### config.mk
export PLATFORM = asap7
export DESIGN_NAME = mem_access_ctrl
export DESIGN_NICKNAME = d
export VERILOG_FILES = /design/src/rtl/mem_ctrl_pkg.sv /design/src/rtl/rr_arbiter2.sv /design/src/rtl/mem_access_ctrl.sv
export SDC_FILE = /design/constraint.sdc
export NUM_CORES = 1
export LEC_CHECK = 0
export BUFFER_PORTS_ARGS = -buffer_cell BUFx2_ASAP7_75t_R
export CORE_MARGIN = 1
export CORE_UTILIZATION = 47
export CORNER = WC
export CTS_CLUSTER_SIZE = 8
export DETAILED_ROUTE_END_ITERATION = 8
export HOLD_SLACK_MARGIN = 15.0
export PLACE_DENSITY = 0.82
export SLEW_MARGIN = 40
export SYNTH_ARGS = -nofsm -noshare
export SYNTH_HDL_FRONTEND = slang
export SYNTH_SLANG_ARGS = --single-unit
### constraint.sdc
# times in ps, capacitances in fF
create_clock -name clk -period 460 [get_ports clk]
set_input_delay 69 -clock clk [delete_from_list [all_inputs] [get_ports clk]]
set_output_delay 69 -clock clk [all_outputs]
set_load 1 [all_outputs]
### src/rtl/mem_ctrl_pkg.sv
// Shared types for the memory access sequencer: FSM states, grant source codes, latency limits.
package mem_ctrl_pkg;

  typedef enum logic [1:0] {
    IDLE    = 2'd0,
    ACCESS  = 2'd1,
    CAPTURE = 2'd2
  } state_t;

  localparam logic SRC_FETCH = 1'b0;
  localparam logic SRC_DATA  = 1'b1;

  localparam int MEM_LAT_MIN = 1;
  localparam int MEM_LAT_MAX = 4;
  localparam int CNT_W       = 2;

  function automatic bit mem_lat_legal(input int lat);
    return (lat >= MEM_LAT_MIN) && (lat <= MEM_LAT_MAX);
  endfunction

endpackage

### src/rtl/rr_arbiter2.sv
// Two-source round-robin arbiter; combinational one-hot grant (bit0 fetch, bit1 data),
// gated by i_grant_en. A tie goes to the source not granted last.
module rr_arbiter2
  import mem_ctrl_pkg::*;
(
  input  logic       clk,
  input  logic       reset,
  input  logic [1:0] i_req,
  input  logic       i_grant_en,
  output logic [1:0] o_grant
);

  logic r_last_grant;

  always_comb begin
    o_grant = 2'b00;
    if (i_grant_en) begin
      case (i_req)
        2'b01:   o_grant = 2'b01;
        2'b10:   o_grant = 2'b10;
        2'b11:   o_grant = (r_last_grant == SRC_DATA) ? 2'b01 : 2'b10;
        default: o_grant = 2'b00;
      endcase
    end
  end

  // Reset to data so that fetch wins the first tie.
  always_ff @(posedge clk or posedge reset) begin
    if (reset) begin
      r_last_grant <= SRC_DATA;
    end else if (|o_grant) begin
      r_last_grant <= o_grant[1];
    end
  end

endmodule

### src/rtl/mem_access_ctrl.sv
// Arbitrates fetch/data requests onto the single-port memory and loads the MDR on reads.
// Write done at k+1, read done/MDR load at k+1+MEM_LAT; requests wait (held high) while busy.
module mem_access_ctrl
  import mem_ctrl_pkg::*;
#(
  parameter int ADDR_W  = 16,
  parameter int DATA_W  = 16,
  parameter int MEM_LAT = 1
) (
  input  logic              clk,
  input  logic              reset,
  input  logic              fetch_req,
  input  logic [ADDR_W-1:0] fetch_addr,
  output logic              fetch_done,
  input  logic              data_req,
  input  logic              data_we,
  input  logic [ADDR_W-1:0] data_addr,
  input  logic [DATA_W-1:0] data_wdata,
  output logic              data_done,
  output logic [ADDR_W-1:0] mem_addr,
  output logic              mem_we,
  output logic [DATA_W-1:0] mem_wdata,
  input  logic [DATA_W-1:0] mem_rdata,
  output logic              mdr_write,
  output logic [DATA_W-1:0] mdr_in,
  output logic              busy
);

  if (!mem_lat_legal(MEM_LAT)) begin : g_bad_lat
    $error("mem_access_ctrl: MEM_LAT must be within 1..4");
  end

  localparam logic [CNT_W-1:0] LAT_LOAD = CNT_W'(MEM_LAT - 1);

  state_t            r_state;
  state_t            w_next;
  logic [CNT_W-1:0]  r_cnt;
  logic              r_src;
  logic              r_we;
  logic [ADDR_W-1:0] r_addr;
  logic [DATA_W-1:0] r_wdata;
  logic [1:0]        w_grant;
  logic              w_grant_en;

  assign w_grant_en = (r_state == IDLE);

  rr_arbiter2 u_arb (
    .clk        (clk),
    .reset      (reset),
    .i_req      ({data_req, fetch_req}),
    .i_grant_en (w_grant_en),
    .o_grant    (w_grant)
  );

  always_ff @(posedge clk or posedge reset) begin
    if (reset) begin
      r_state <= IDLE;
    end else begin
      r_state <= w_next;
    end
  end

  // All handshake outputs decode registered state only; req inputs never reach them.
  always_comb begin
    w_next     = r_state;
    mem_we     = 1'b0;
    mdr_write  = 1'b0;
    mdr_in     = '0;
    fetch_done = 1'b0;
    data_done  = 1'b0;
    case (r_state)
      IDLE: begin
        if (|w_grant) w_next = ACCESS;
      end
      ACCESS: begin
        if (r_we) begin
          mem_we    = 1'b1;
          data_done = 1'b1;
          w_next    = IDLE;
        end else if (r_cnt == '0) begin
          w_next = CAPTURE;
        end
      end
      CAPTURE: begin
        mdr_write = 1'b1;
        mdr_in    = mem_rdata;
        if (r_src == SRC_FETCH) fetch_done = 1'b1;
        else                    data_done  = 1'b1;
        w_next = IDLE;
      end
      default: w_next = IDLE;
    endcase
  end

  assign busy      = (r_state != IDLE);
  assign mem_addr  = r_addr;
  assign mem_wdata = r_wdata;

  // Winner's request is frozen here; later req/addr changes are ignored until IDLE.
  always_ff @(posedge clk or posedge reset) begin
    if (reset) begin
      r_cnt   <= '0;
      r_src   <= SRC_DATA;
      r_we    <= 1'b0;
      r_addr  <= '0;
      r_wdata <= '0;
    end else if (|w_grant) begin
      r_cnt  <= LAT_LOAD;
      r_src  <= w_grant[1];
      r_we   <= w_grant[1] & data_we;
      r_addr <= w_grant[1] ? data_addr : fetch_addr;
      if (w_grant[1]) r_wdata <= data_wdata;
    end else if (r_state == ACCESS && r_cnt != '0) begin
      r_cnt <= r_cnt - 1'b1;
    end
  end

endmodule
### After elaboration in Yosys (flattened, before gate mapping)

Cells that the tools add are included.

| word-level totals | value |
|---|---|
| register bits | 38 |
| input bits | 69 |
| output and inout port bits | 53 |
| word-level logic and storage cells | 42 |

| operators by class | value |
|---|---|
| add/subtract/negate cells | 1 |
| equal/unequal tests | 7 |
| mux-type cells | 18 |
| bitwise operators | 1 |
| reduce and logical (&&, ||, !) cells | 9 |

Operator list:

| kind | number |
|---|---|
| 16-bit 2-to-1 mux | 2 |
| 2-bit 2-to-1 mux | 7 |
| 2-bit equality test (second input constant) | 3 |
| 1-bit 2-to-1 mux | 6 |
| 2-bit one-hot mux with 3 select lines | 1 |
| 2-bit nonzero test | 3 |
| 2-bit by 1-bit equality test with 1-bit output (second input constant) | 2 |
| 2-bit zero test | 2 |
| 2-bit one-hot mux with 2 select lines | 1 |
| 2-bit AND reduction | 2 |
| 3-bit != test (second input constant) | 1 |
| 2-bit != test (second input constant) | 1 |
| 1-bit one-hot mux with 2 select lines | 1 |
| 2-bit OR reduction | 1 |
| 2-bit by 1-bit subtractor with 2-bit output (second input constant) | 1 |
| 1-bit AND | 1 |
| 1-bit logical AND | 1 |

### Longest topological paths before layout

Gate-level depths: netlist (run 1).

| depth | value |
|---|---|
| depth in word-level cells | 6 |
| gate-level depth with buffers | 6 |

### Modules after synthesis

A second synthesis (run 1) with hierarchy kept.

| unflattened totals | value |
|---|---|
| cells, all modules | 237 |
| area, all modules | 31.464 µm² |

Modules (own cells, without submodules):

| module | instances | cells each | area an instance (µm²) | sequential area each (µm²) |
|---|---|---|---|---|
| mem_access_ctrl | 1 | 226 | 30.254 | 14.405 |
| rr_arbiter2 | 1 | 11 | 1.210 | 0.379 |

### Least setup slack after synthesis (run 1)

No wires, ideal clock.

| path | value |
|---|---|
| path type | register to register |
| start point | register r_state[1] |
| end point | register r_cnt[1] |
| library setup time | 33.3 ps |
| arrival time | 360.1 ps |
| required time | 426.7 ps |
| slack | 66.7 ps |
| cell stages (with the launch flop) | 7 |
| path buffers | 3 |
| cells stage by stage | DFFASRHQNx1 OA211x2 BUFx3 INVx1 BUFx3 OA211x2 BUFx2 |

| on the way | value |
|---|---|
| cells in the longest elaborated chain, start to end | 4 |
| elaborated cells between the ends (all ways) | 7 |
| classes of those cells | 1 x eq/ne; 2 x mux; 4 x reduce/logical |

Ends and longest elaborated chain:

| item | line | RTL |
|---|---|---|
| start: declaration | mem_access_ctrl.sv:35 | `state_t r_state;` |
| start signal: assignment | mem_access_ctrl.sv:59 | `r_state <= w_next;` |
| 2-bit zero test | mem_access_ctrl.sv:45 | `assign w_grant_en = (r_state == IDLE);` |
| 2-bit 2-to-1 mux | rr_arbiter2.sv:17 | `if (i_grant_en) begin` |
| 2-bit OR reduction | mem_access_ctrl.sv:107 | `end else if (\|w_grant) begin` |
| 2-bit 2-to-1 mux or 2-bit nonzero test (tied branches) | - |  |
| end signal: assignment | mem_access_ctrl.sv:114 | `r_cnt <= r_cnt - 1'b1;` |
| end: declaration | mem_access_ctrl.sv:37 | `logic [CNT_W-1:0] r_cnt;` |

Parallel ways exist; a longest one is shown, timed or not.
A chain may end at the register's enable or synchronous reset.

### Worst setup path in the final report (run 1)

| path | value |
|---|---|
| start point | register r_state[0] |
| end point | output data_done |

| on the way | value |
|---|---|
| cells in the longest elaborated chain, start to end | 2 |
| elaborated cells between the ends (all ways) | 3 |
| classes of those cells | 2 x eq/ne; 1 x mux |

Ends and longest elaborated chain:

| item | line | RTL |
|---|---|---|
| 2-bit equality test or 2-bit by 1-bit equality test with 1-bit output (tied branches) | mem_access_ctrl.sv:71 | `case (r_state)` |
| 1-bit one-hot mux with 2 select lines * | mem_access_ctrl.sv:71 |  |
| end: declaration | mem_access_ctrl.sv:19 | `output logic data_done,` |

Mark *: on every way between the ends. The rest lies on a longest branch, timed or not.

==> metrics.md, run 1 <==
| Metric | Value |
|---|---|
| PnR worst setup slack | `35.6 ps` |
| Highest metal used | `M5` |
| Worst r2r path cells | `5` |
| Leading cell types by total area after synthesis | `DFFASRHQNx1 49%, OA221x2 12%, INVx1 6.2%` |
| Synth top area share | `0.489` |
| CP max FO | `18` |
| Ys async rst share | `1.00` |
| Hold Vio Cnt, Final | `0` |
| Pins over their slew limit | `0` |
| Setup-failing EPs final | `0` |
| Synth warn | `1` |
| WL per Instance | `1.64 um` |
| Core Box Area | `61.7 um2` |
| Slew HR | `0.585` |
| Hold path startpoint | `data_wdata[12]` |
| M4 WL | `79 um` |
| Commonest cells post-synth | `42 x INVx1, 38 x DFFASRHQNx1, 19 x AND3x1` |
| Main synth FF type | `DFFASRHQNx1` |
| Die Ht | `9.92 um` |
| Worst R2R Setup Slack | `59 ps` |
| Critical path class | `register to output port` |
| Cells after synthesis | `196` |
| Layout area overhead | `43.5%` |
| Largest net degree at the start of global routing | `35` |
| Worst reg2reg endpoint | `mem_addr[8]$_DFFE_PP0P_` |
| Ant diodes | `0` |
| Via count | `2422` |
| Global-route wire length before repair | `1080 um` |
| FF+latch count, synth | `38` |
| Worst Path Required | `391 ps` |
| Mapped cell area | `29.5 um2` |
| TritonCTS buffer count | `5` |
| Dpl ws | `66.6 ps` |
| Gpl congestion | `0.520` |
| Worst-skew pair later-pin latency | `77 ps` |
| Die Width | `9.92 um` |
| Peak supply drop | `2.51 mV` |
| M2 wire length | `233 um` |
| Cell Rows | `29` |
| Initial core utilization | `0.478` |
| RSZ-0062 raised after global routing | `no` |
| Crit start category | `register` |
| Final-stage net count | `429` |
| Layout cell share with drive strength beyond 1 | `0.584` |
| GRT overflow | `0` |
| Final min period | `424 ps` |
| Synth Area per Inst | `0.150 um2` |
| Final period utilization | `0.923` |
| Detailed-route wire length | `686 um` |
| H-tree levels | `2` |
| Synth unique cells | `23` |
| Post-synthesis sequential area ratio | `0.489` |
| Clk buf depth | `2` |
| M3 wire length | `308 um` |
| CTS tree | `done` |
| RR Startpoint | `r_state[1]$_DFFE_PP0P_` |
| Total leakage power | `0.421 uW` |
| Setup TNS Final | `0 ps` |
| Power Density | `9510 nW/um2` |
| GRT Overall Usage | `0.0858` |
| F_max | `2360 MHz` |
| Status | `finished clean` |
| Vias in the first global route | `2421` |
| DRT antenna net count | `0` |
| Cells on Worst Hold Path | `3` |
| Post-route DRC | `0` |
| Hold Path Sink | `mem_wdata[12]$_DFFE_PP0P_` |
| Detailed placement HPWL | `549 um` |
| Worst slew pin tran | `133 ps` |
| DRT iter0 DRCs | `48` |
| Critical Path AT | `355 ps` |
| Count leader, synth | `INVx1` |
| Per-cell via count in the routed design | `5.78` |
| Max Cap Violations | `0` |
| Clk root buf | `BUFx2` |
| Endpoint class of the critical path | `output port` |
| Worst Hold Class | `input pin to register` |
| Die ar. | `98.4 um2` |
| Worst-path clk slew | `53 ps` |
| CTS Sinks | `38` |
| Worst clock skew | `7.99 ps` |
| # IOs | `122` |
| Yosys top cell by area | `DFFASRHQNx1` |
| Minimum hold slack | `38.1 ps` |
| First-pass iteration count of the detailed router | `3` |
| Port Buf Inserts | `121` |
kinds of logic (layout without fill, tap and decap cells):
group,Yosys count,count (layout),synth area share
and+or+nand+nor,41,41,0.124
other,1,38,0.00148
AOI/OAI and AO/OA,59,59,0.277
DFF,38,38,0.489
buffers and inverters,57,185,0.108
per-stage QoR:
step	util	power, uW	cells	area, um2
after CTS	0.683	404	417	42.2
after global placement	0.661	354	404	40.8
after detailed placement	0.666	357	406	41.1
after floorplan	-	295	233	31.1
final	0.685	402	419	42.3
after global routing	0.685	420	419	42.3
layout by cell type (no fill, tap or decap), types with 2 or more instances in the layout:
master       netlist  final
AO21x1             9      8
BUFx2              7    136
OR2x2             16     16
AO21x2            10     11
AND3x1            19     19
TIEHIx1            1     38
OA221x2           15     15
OA21x2            18     18
INVx2              1      2
AND2x2             3      3
INVx1             42     41
BUFx6f             3      2
OA211x2            2      2
DFFASRHQNx1       38     38
worst max-delay path, cell delays in order, from the launching register on:
cell	delay, ps
DFFASRHQNx1	115
BUFx3	59
AND2x2	44
AO21x1	30
BUFx2	30
layout make-up:
class | instances | area [um2]
Tap cell | 58 | 1.69
Tie cell | 38 | 1.66
Multi-Input combinational cell | 100 | 11.9
Clock buffer | 8 | 0.816
Inverter | 43 | 1.91
Sequential cell | 38 | 14.4
Fill cell | 337 | 19.4
Timing Repair Buffer | 134 | 9.97
sequential cells by signal, summed over array words and instances (netlist names):
name	cells
r_state	2
mem_wdata	16
mem_addr	16
r_we	1
r_cnt	2
u_arb.r_last_grant	1
report_power, final:
group / switching, uW / leakage [uW] / internal (uW)
registers: 12.1 / 0.0927 / 128
logic: 102 / 0.315 / 113
clock network: 24.0 / 0.0132 / 23.1
worst max path at each step:
stage	cells after the start	from	slack, ps	end
after floorplan	6	r_state[1]$_DFFE_PP0P_	67	r_cnt[1]$_DFFE_PP0P_
after global placement	4	r_state[1]$_DFFE_PP0P_	70	mem_addr[8]$_DFFE_PP0P_
after detailed placement	4	r_state[1]$_DFFE_PP0P_	67	mem_addr[8]$_DFFE_PP0P_
after CTS	4	r_state[0]$_DFFE_PP0P_	2	data_done
after global routing	4	r_state[0]$_DFFE_PP0P_	16	data_done
final	4	r_state[0]$_DFFE_PP0P_	36	data_done
layer usage:
layer  up-vias  track usage
M2        1241        0.175
M7           -            0
M3         176        0.162
M1         936            -
M5           0       0.0526
M6           0            0
M4          69       0.0364
timing repair:
action | in CTS | in global routing
setup endpoints to repair | 1 | 1
setup buffers | 1 | 1
endpoints found under the hold margin | 5 | 1
gates cloned | 0 | 0
hold buffers | 2 | 1
gates resized for setup | 0 | 1
No activity file was read; power rests on OpenSTA's default activity.
==> run 2, diff against run 1 <==
Settings changed: ABC_AREA from default to 1, CORE_ASPECT_RATIO from default to 1.4, CORE_UTILIZATION 47 to 48, PLACE_DENSITY 0.82 to 0.81, SKIP_CTS_REPAIR_TIMING from default to 1.
==> metrics.md, run 2 <==
| Metric | Value |
|---|---|
| Ys async rst share | `1.00` |
| M3 wire length | `430 um` |
| M4 WL | `77 um` |
| Die Width | `9.04 um` |
| Layout cell share with drive strength beyond 1 | `0.435` |
| Final Total Pwr | `472 uW` |
| Worst-path clk slew | `56 ps` |
| Crit start category | `register` |
| Count leader, synth | `OAI21x1` |
| Max Cap Violations | `0` |
| Post-route DRC | `0` |
| Worst-skew pair later-pin latency | `79 ps` |
| Detailed-route wire length | `833 um` |
| Worst R2R Setup Slack | `43 ps` |
| DRT iter0 DRCs | `15` |
| Largest net degree at the start of global routing | `33` |
| Cell Rows | `36` |
| Worst slew pin tran | `158 ps` |
| Final min period | `443 ps` |
| Synth top area share | `0.432` |
| Vias in the first global route | `2820` |
| Die ar. | `107 um2` |
| Clk root buf | `BUFx2` |
| FF+latch area | `14.4 um2` |
| # fillers | `381` |
| DRT antenna net count | `0` |
| Layout area overhead | `51.3%` |
| Hold Vio Cnt, Final | `0` |
| Via count | `3088` |
| CP max FO | `18` |
| Setup-failing EPs final | `0` |
| Worst clock skew | `7.56 ps` |
| WL per Instance | `1.55 um` |
| Worst Path Required | `391 ps` |
| Initial core utilization | `0.492` |
| H-tree levels | `2` |
| GRT Overall Usage | `0.0930` |
| Peak supply drop | `3.62 mV` |
| Endpoint class of the critical path | `output port` |
| M2 wire length | `247 um` |
| Synth warn | `1` |
| Commonest non-fill, non-tap cell in the layout | `BUFx2` |
| TritonCTS buffer count | `5` |
| Yosys top cell by area | `DFFASRHQNx1` |
| Die Ht | `11.9 um` |
| Leading cell types by total area after synthesis | `DFFASRHQNx1 43%, OAI21x1 29%, INVx1 7.5%` |
| GRT overflow | `0` |
| Multi-input gate area | `14.9 um2` |
| Commonest cells post-synth | `82 x OAI21x1, 57 x INVx1, 38 x DFFASRHQNx1` |
| RSZ-0062 raised after global routing | `no` |
| Final-stage net count | `532` |
| Critical Path AT | `374 ps` |
| # IOs | `122` |
| Cells after synthesis | `245` |
| Global-route wire length before repair | `1260 um` |
| Minimum hold slack | `30.9 ps` |
| Power Density | `9350 nW/um2` |
| Port Buf Inserts | `121` |
| F_max | `2260 MHz` |
| Gpl congestion | `0.553` |
| FF+latch count, synth | `38` |
| CTS tree | `done` |
| First-pass iteration count of the detailed router | `4` |
| Ant diodes | `0` |
| PnR worst setup slack | `17.2 ps` |
| Final period utilization | `0.963` |
| Worst Hold Class | `input pin to register` |
| Commonest cells after routing, fill and taps aside | `189 x BUFx2, 82 x OAI21x1, 56 x INVx1, 38 x DFFASRHQNx1, 38 x TIEHIx1` |
| Clk buf depth | `2` |
| Status | `finished clean` |
| Per-cell via count in the routed design | `5.76` |
| Critical path class | `register to output port` |
| Total leakage power | `0.480 uW` |
| Slew HR | `0.505` |
| Dpl ws | `68.3 ps` |
| CTS Sinks | `38` |
| Synth unique cells | `18` |
| Setup TNS Final | `0 ps` |
| Mapped cell area | `33.3 um2` |
| Core Box Area | `67.7 um2` |
| Pins over their slew limit | `0` |
| Main synth FF type | `DFFASRHQNx1` |
| Post-synthesis sequential area ratio | `0.432` |
| Synth Area per Inst | `0.136 um2` |
| Detailed placement HPWL | `635 um` |
-- run 2: cell count changes after synthesis, sizes merged, moves of 15 or more --
cell   previous run  this run
AOI21             0        17
AO21             19         2
OA221            15         0
INV              43        58
OAI21             1        82
OA21             18         0
OR2              16         0
-- run 2: layout make-up --
cell class	instances	share of cell area
inverter	58	0.0514
multi-input combinational	132	0.295
clock buffer	6	0.0107
tie	38	0.0329
clock inverter	2	0.00289
tap	72	0.0416
sequential	38	0.286
timing repair buffer	190	0.280
-- run 2: final timing paths --
| path | start | end | depth (start not counted) |
|---|---|---|---|
| setup / recovery | r_state[1]$_DFFE_PP0P_ | mdr_in[5] | 4 |
| hold / removal | data_wdata[10] | mem_wdata[10]$_DFFE_PP0P_ | 4 |
| setup reg to reg | r_state[1]$_DFFE_PP0P_ | mem_addr[7]$_DFFE_PP0P_ | 7 |
| hold reg to reg | r_cnt[1]$_DFFE_PP0P_ | r_cnt[1]$_DFFE_PP0P_ | 1 |
| max in group asynchronous | reset | mem_wdata[14]$_DFFE_PP0P_ | 6 |
| min in group asynchronous | reset | mem_wdata[4]$_DFFE_PP0P_ | 4 |
-- run 2: metal layers --
layer / vias up / GRT usage / part of all wire
M4: 81 / 0.0369 / 0.092
M5: 0 / 0.0507 / 0.094
M1: 1187 / - / -
M3: 201 / 0.198 / 0.52
M2: 1619 / 0.170 / 0.30
M6: 0 / 0 / 0
M7: - / 0 / 0
-- run 2: logic make-up after synthesis --
family / count (synthesis) / share of synthesized area
simple gates: 28 / 0.0800
buf+inv: 74 / 0.120
flops: 38 / 0.432
compound gates: 104 / 0.366
other cells: 1 / 0.00131
-- run 2: worst max-delay path, cell delays in order, from the launching register on --
cell,delay [ps]
DFFASRHQNx1,134
INVx1,25
BUFx3,54
AND3x1,49
BUFx2,31
-- run 2: through the flow --
stage | util | area, um2 | instances
after CTS | 0.684 | 46.3 | 480
after global placement | 0.670 | 45.3 | 470
after detailed placement | 0.674 | 45.6 | 472
after floorplan | - | 35.0 | 282
final | 0.745 | 50.4 | 536
after global routing | 0.745 | 50.4 | 536
-- run 2: report_power, final --
group	total (uW)	switching, uW	internal, uW
sequential	137	13.6	124
clock	41.5	25.6	15.9
combinational	293	168	124
==> run 3, diff against run 2 <==
Settings changed: CORE_UTILIZATION 48 to 52, PLACE_DENSITY 0.81 to 0.95.
Clock period 460 ps to 520 ps, I/O delays scaled along.
==> metrics.md, run 3 (synthesized netlist as in run 2, its figures left out) <==
| Metric | Value |
|---|---|
| Via count | `3019` |
| GRT overflow | `0` |
| Worst clock skew | `7.56 ps` |
| Worst Path Required | `442 ps` |
| Clk root buf | `BUFx2` |
| Worst-path clk slew | `52 ps` |
| PnR worst setup slack | `35.0 ps` |
| GRT Overall Usage | `0.0975` |
| Max Cap Violations | `0` |
| DRT antenna net count | `0` |
| DRT iter0 DRCs | `47` |
| Commonest non-fill, non-tap cell in the layout | `BUFx2` |
| Critical path class | `register to output port` |
| Commonest cells after routing, fill and taps aside | `166 x BUFx2, 82 x OAI21x1, 55 x INVx1, 38 x DFFASRHQNx1, 38 x TIEHIx1` |
| TritonCTS buffer count | `5` |
| Detailed placement HPWL | `653 um` |
| Gpl congestion | `0.575` |
| Total leakage power | `0.453 uW` |
| Clk buf depth | `2` |
| Die ar. | `101 um2` |
| Endpoint class of the critical path | `output port` |
| Crit start category | `register` |
| H-tree levels | `2` |
| # placed instances | `467` |
| Worst r2r path cells | `6` |
| Sw Share | `0.455` |
| Critical Path AT | `407 ps` |
| Largest net degree at the start of global routing | `21` |
| Initial core utilization | `0.542` |
| Worst R2R Setup Slack | `84 ps` |
| CTS tree | `done` |
| RSZ-0062 raised after global routing | `no` |
| First-pass iteration count of the detailed router | `3` |
| Global-route wire length before repair | `1270 um` |
| Final period utilization | `0.933` |
| Per-cell via count in the routed design | `5.94` |
| Net switching power | `182 uW` |
| Finished Layout Cells | `508` |
| Pins over their slew limit | `0` |
| Layout area overhead | `45.5%` |
| # IOs | `122` |
| # fillers | `299` |
| Die Ht | `11.5 um` |
| Cell Rows | `34` |
| Slew HR | `0.439` |
| Setup-failing EPs final | `0` |
| Detailed-route wire length | `862 um` |
| CP max FO | `19` |
| Worst-skew pair later-pin latency | `79 ps` |
| Die Width | `8.77 um` |
| Core Box Area | `61.5 um2` |
| Vias in the first global route | `2786` |
| Worst reg2reg endpoint | `mem_addr[0]$_DFFE_PP0P_` |
| Internal | `218 uW` |
| Post-route DRC | `0` |
| CTS Sinks | `38` |
| Dpl ws | `110 ps` |
| Ant diodes | `0` |
| Seq pwr share | `0.305` |
| Peak supply drop | `2.19 mV` |
| Port Buf Inserts | `121` |
| Final-stage net count | `508` |
| Comb pwr share | `0.604` |
| F_max | `2060 MHz` |
| Layout cell share with drive strength beyond 1 | `0.407` |
| Final min period | `485 ps` |
| Worst slew pin tran | `179 ps` |
| Worst Hold Class | `input pin to async pin` |
| Status | `finished clean` |
| WL per Instance | `1.70 um` |
| Power Density | `8250 nW/um2` |
| Hold Vio Cnt, Final | `0` |
| Setup TNS Final | `0 ps` |
| Clk pwr share | `0.091` |
| RR Startpoint | `r_state[1]$_DFFE_PP0P_` |
run 3: cell type report:
type / count / area [um2] / area share
Sequential cell: 38 / 14.4 / 0.297
Tie cell: 38 / 1.66 / 0.0343
Clock inverter: 2 / 0.146 / 0.00300
Multi-Input combinational cell: 132 / 14.9 / 0.307
Tap cell: 68 / 1.98 / 0.0409
Timing Repair Buffer: 166 / 12.3 / 0.253
Clock buffer: 6 / 0.539 / 0.0111
Inverter: 58 / 2.61 / 0.0538
run 3: power by group through the flow:
stage / Combinational [uW] / Sequential (uW) / Clock [uW]
after floorplan: 174 / 121 / 0
after CTS: 236 / 122 / 37.0
final: 242 / 122 / 36.5
after global routing: 254 / 123 / 39.3
after global placement: 226 / 123 / 0
after detailed placement: 236 / 124 / 0
run 3: critical path, cell delays in order (launching register included):
cell	delay (ps)
DFFASRHQNx1	116
BUFx3	61
INVx1	41
AND3x1	51
AO21x1	29
BUFx2	29
run 3: stage by stage:
| stage | utilization | hold slack, ps | cell area, um2 | total power (uW) |
|---|---|---|---|---|
| CTS | 0.750 | 11.4 | 46.1 | 395 |
| global placement | 0.734 | 89.8 | 45.1 | 349 |
| global route | 0.789 | 13.7 | 48.5 | 417 |
| detailed placement | 0.739 | 93.1 | 45.4 | 360 |
| floorplan | - | 82.2 | 35.0 | 295 |
| finish | 0.789 | 17.0 | 48.5 | 400 |
run 3: worst max path at each step:
stage	slack, ps	cells past startpoint	end	from
final	35	5	data_done	r_state[0]$_DFFE_PP0P_
after global placement	108	4	mem_addr[13]$_DFFE_PP0P_	r_state[1]$_DFFE_PP0P_
after global routing	18	5	data_done	r_state[0]$_DFFE_PP0P_
after CTS	8	3	mdr_in[15]	r_state[1]$_DFFE_PP0P_
after detailed placement	110	3	mdr_in[15]	r_state[1]$_DFFE_PP0P_
after floorplan	170	5	mem_wdata[0]$_DFFE_PP0P_	u_arb.r_last_grant$_DFFE_PP1P_
run 3: routing by layer:
metal | vias to the layer above | GRT usage | wire [um]
M7 | - | 0 | 0
M6 | 0 | 0 | 0
M5 | 0 | 0.0633 | 74
M4 | 87 | 0.0378 | 83
M3 | 225 | 0.202 | 473
M2 | 1568 | 0.176 | 230
M1 | 1139 | - | -
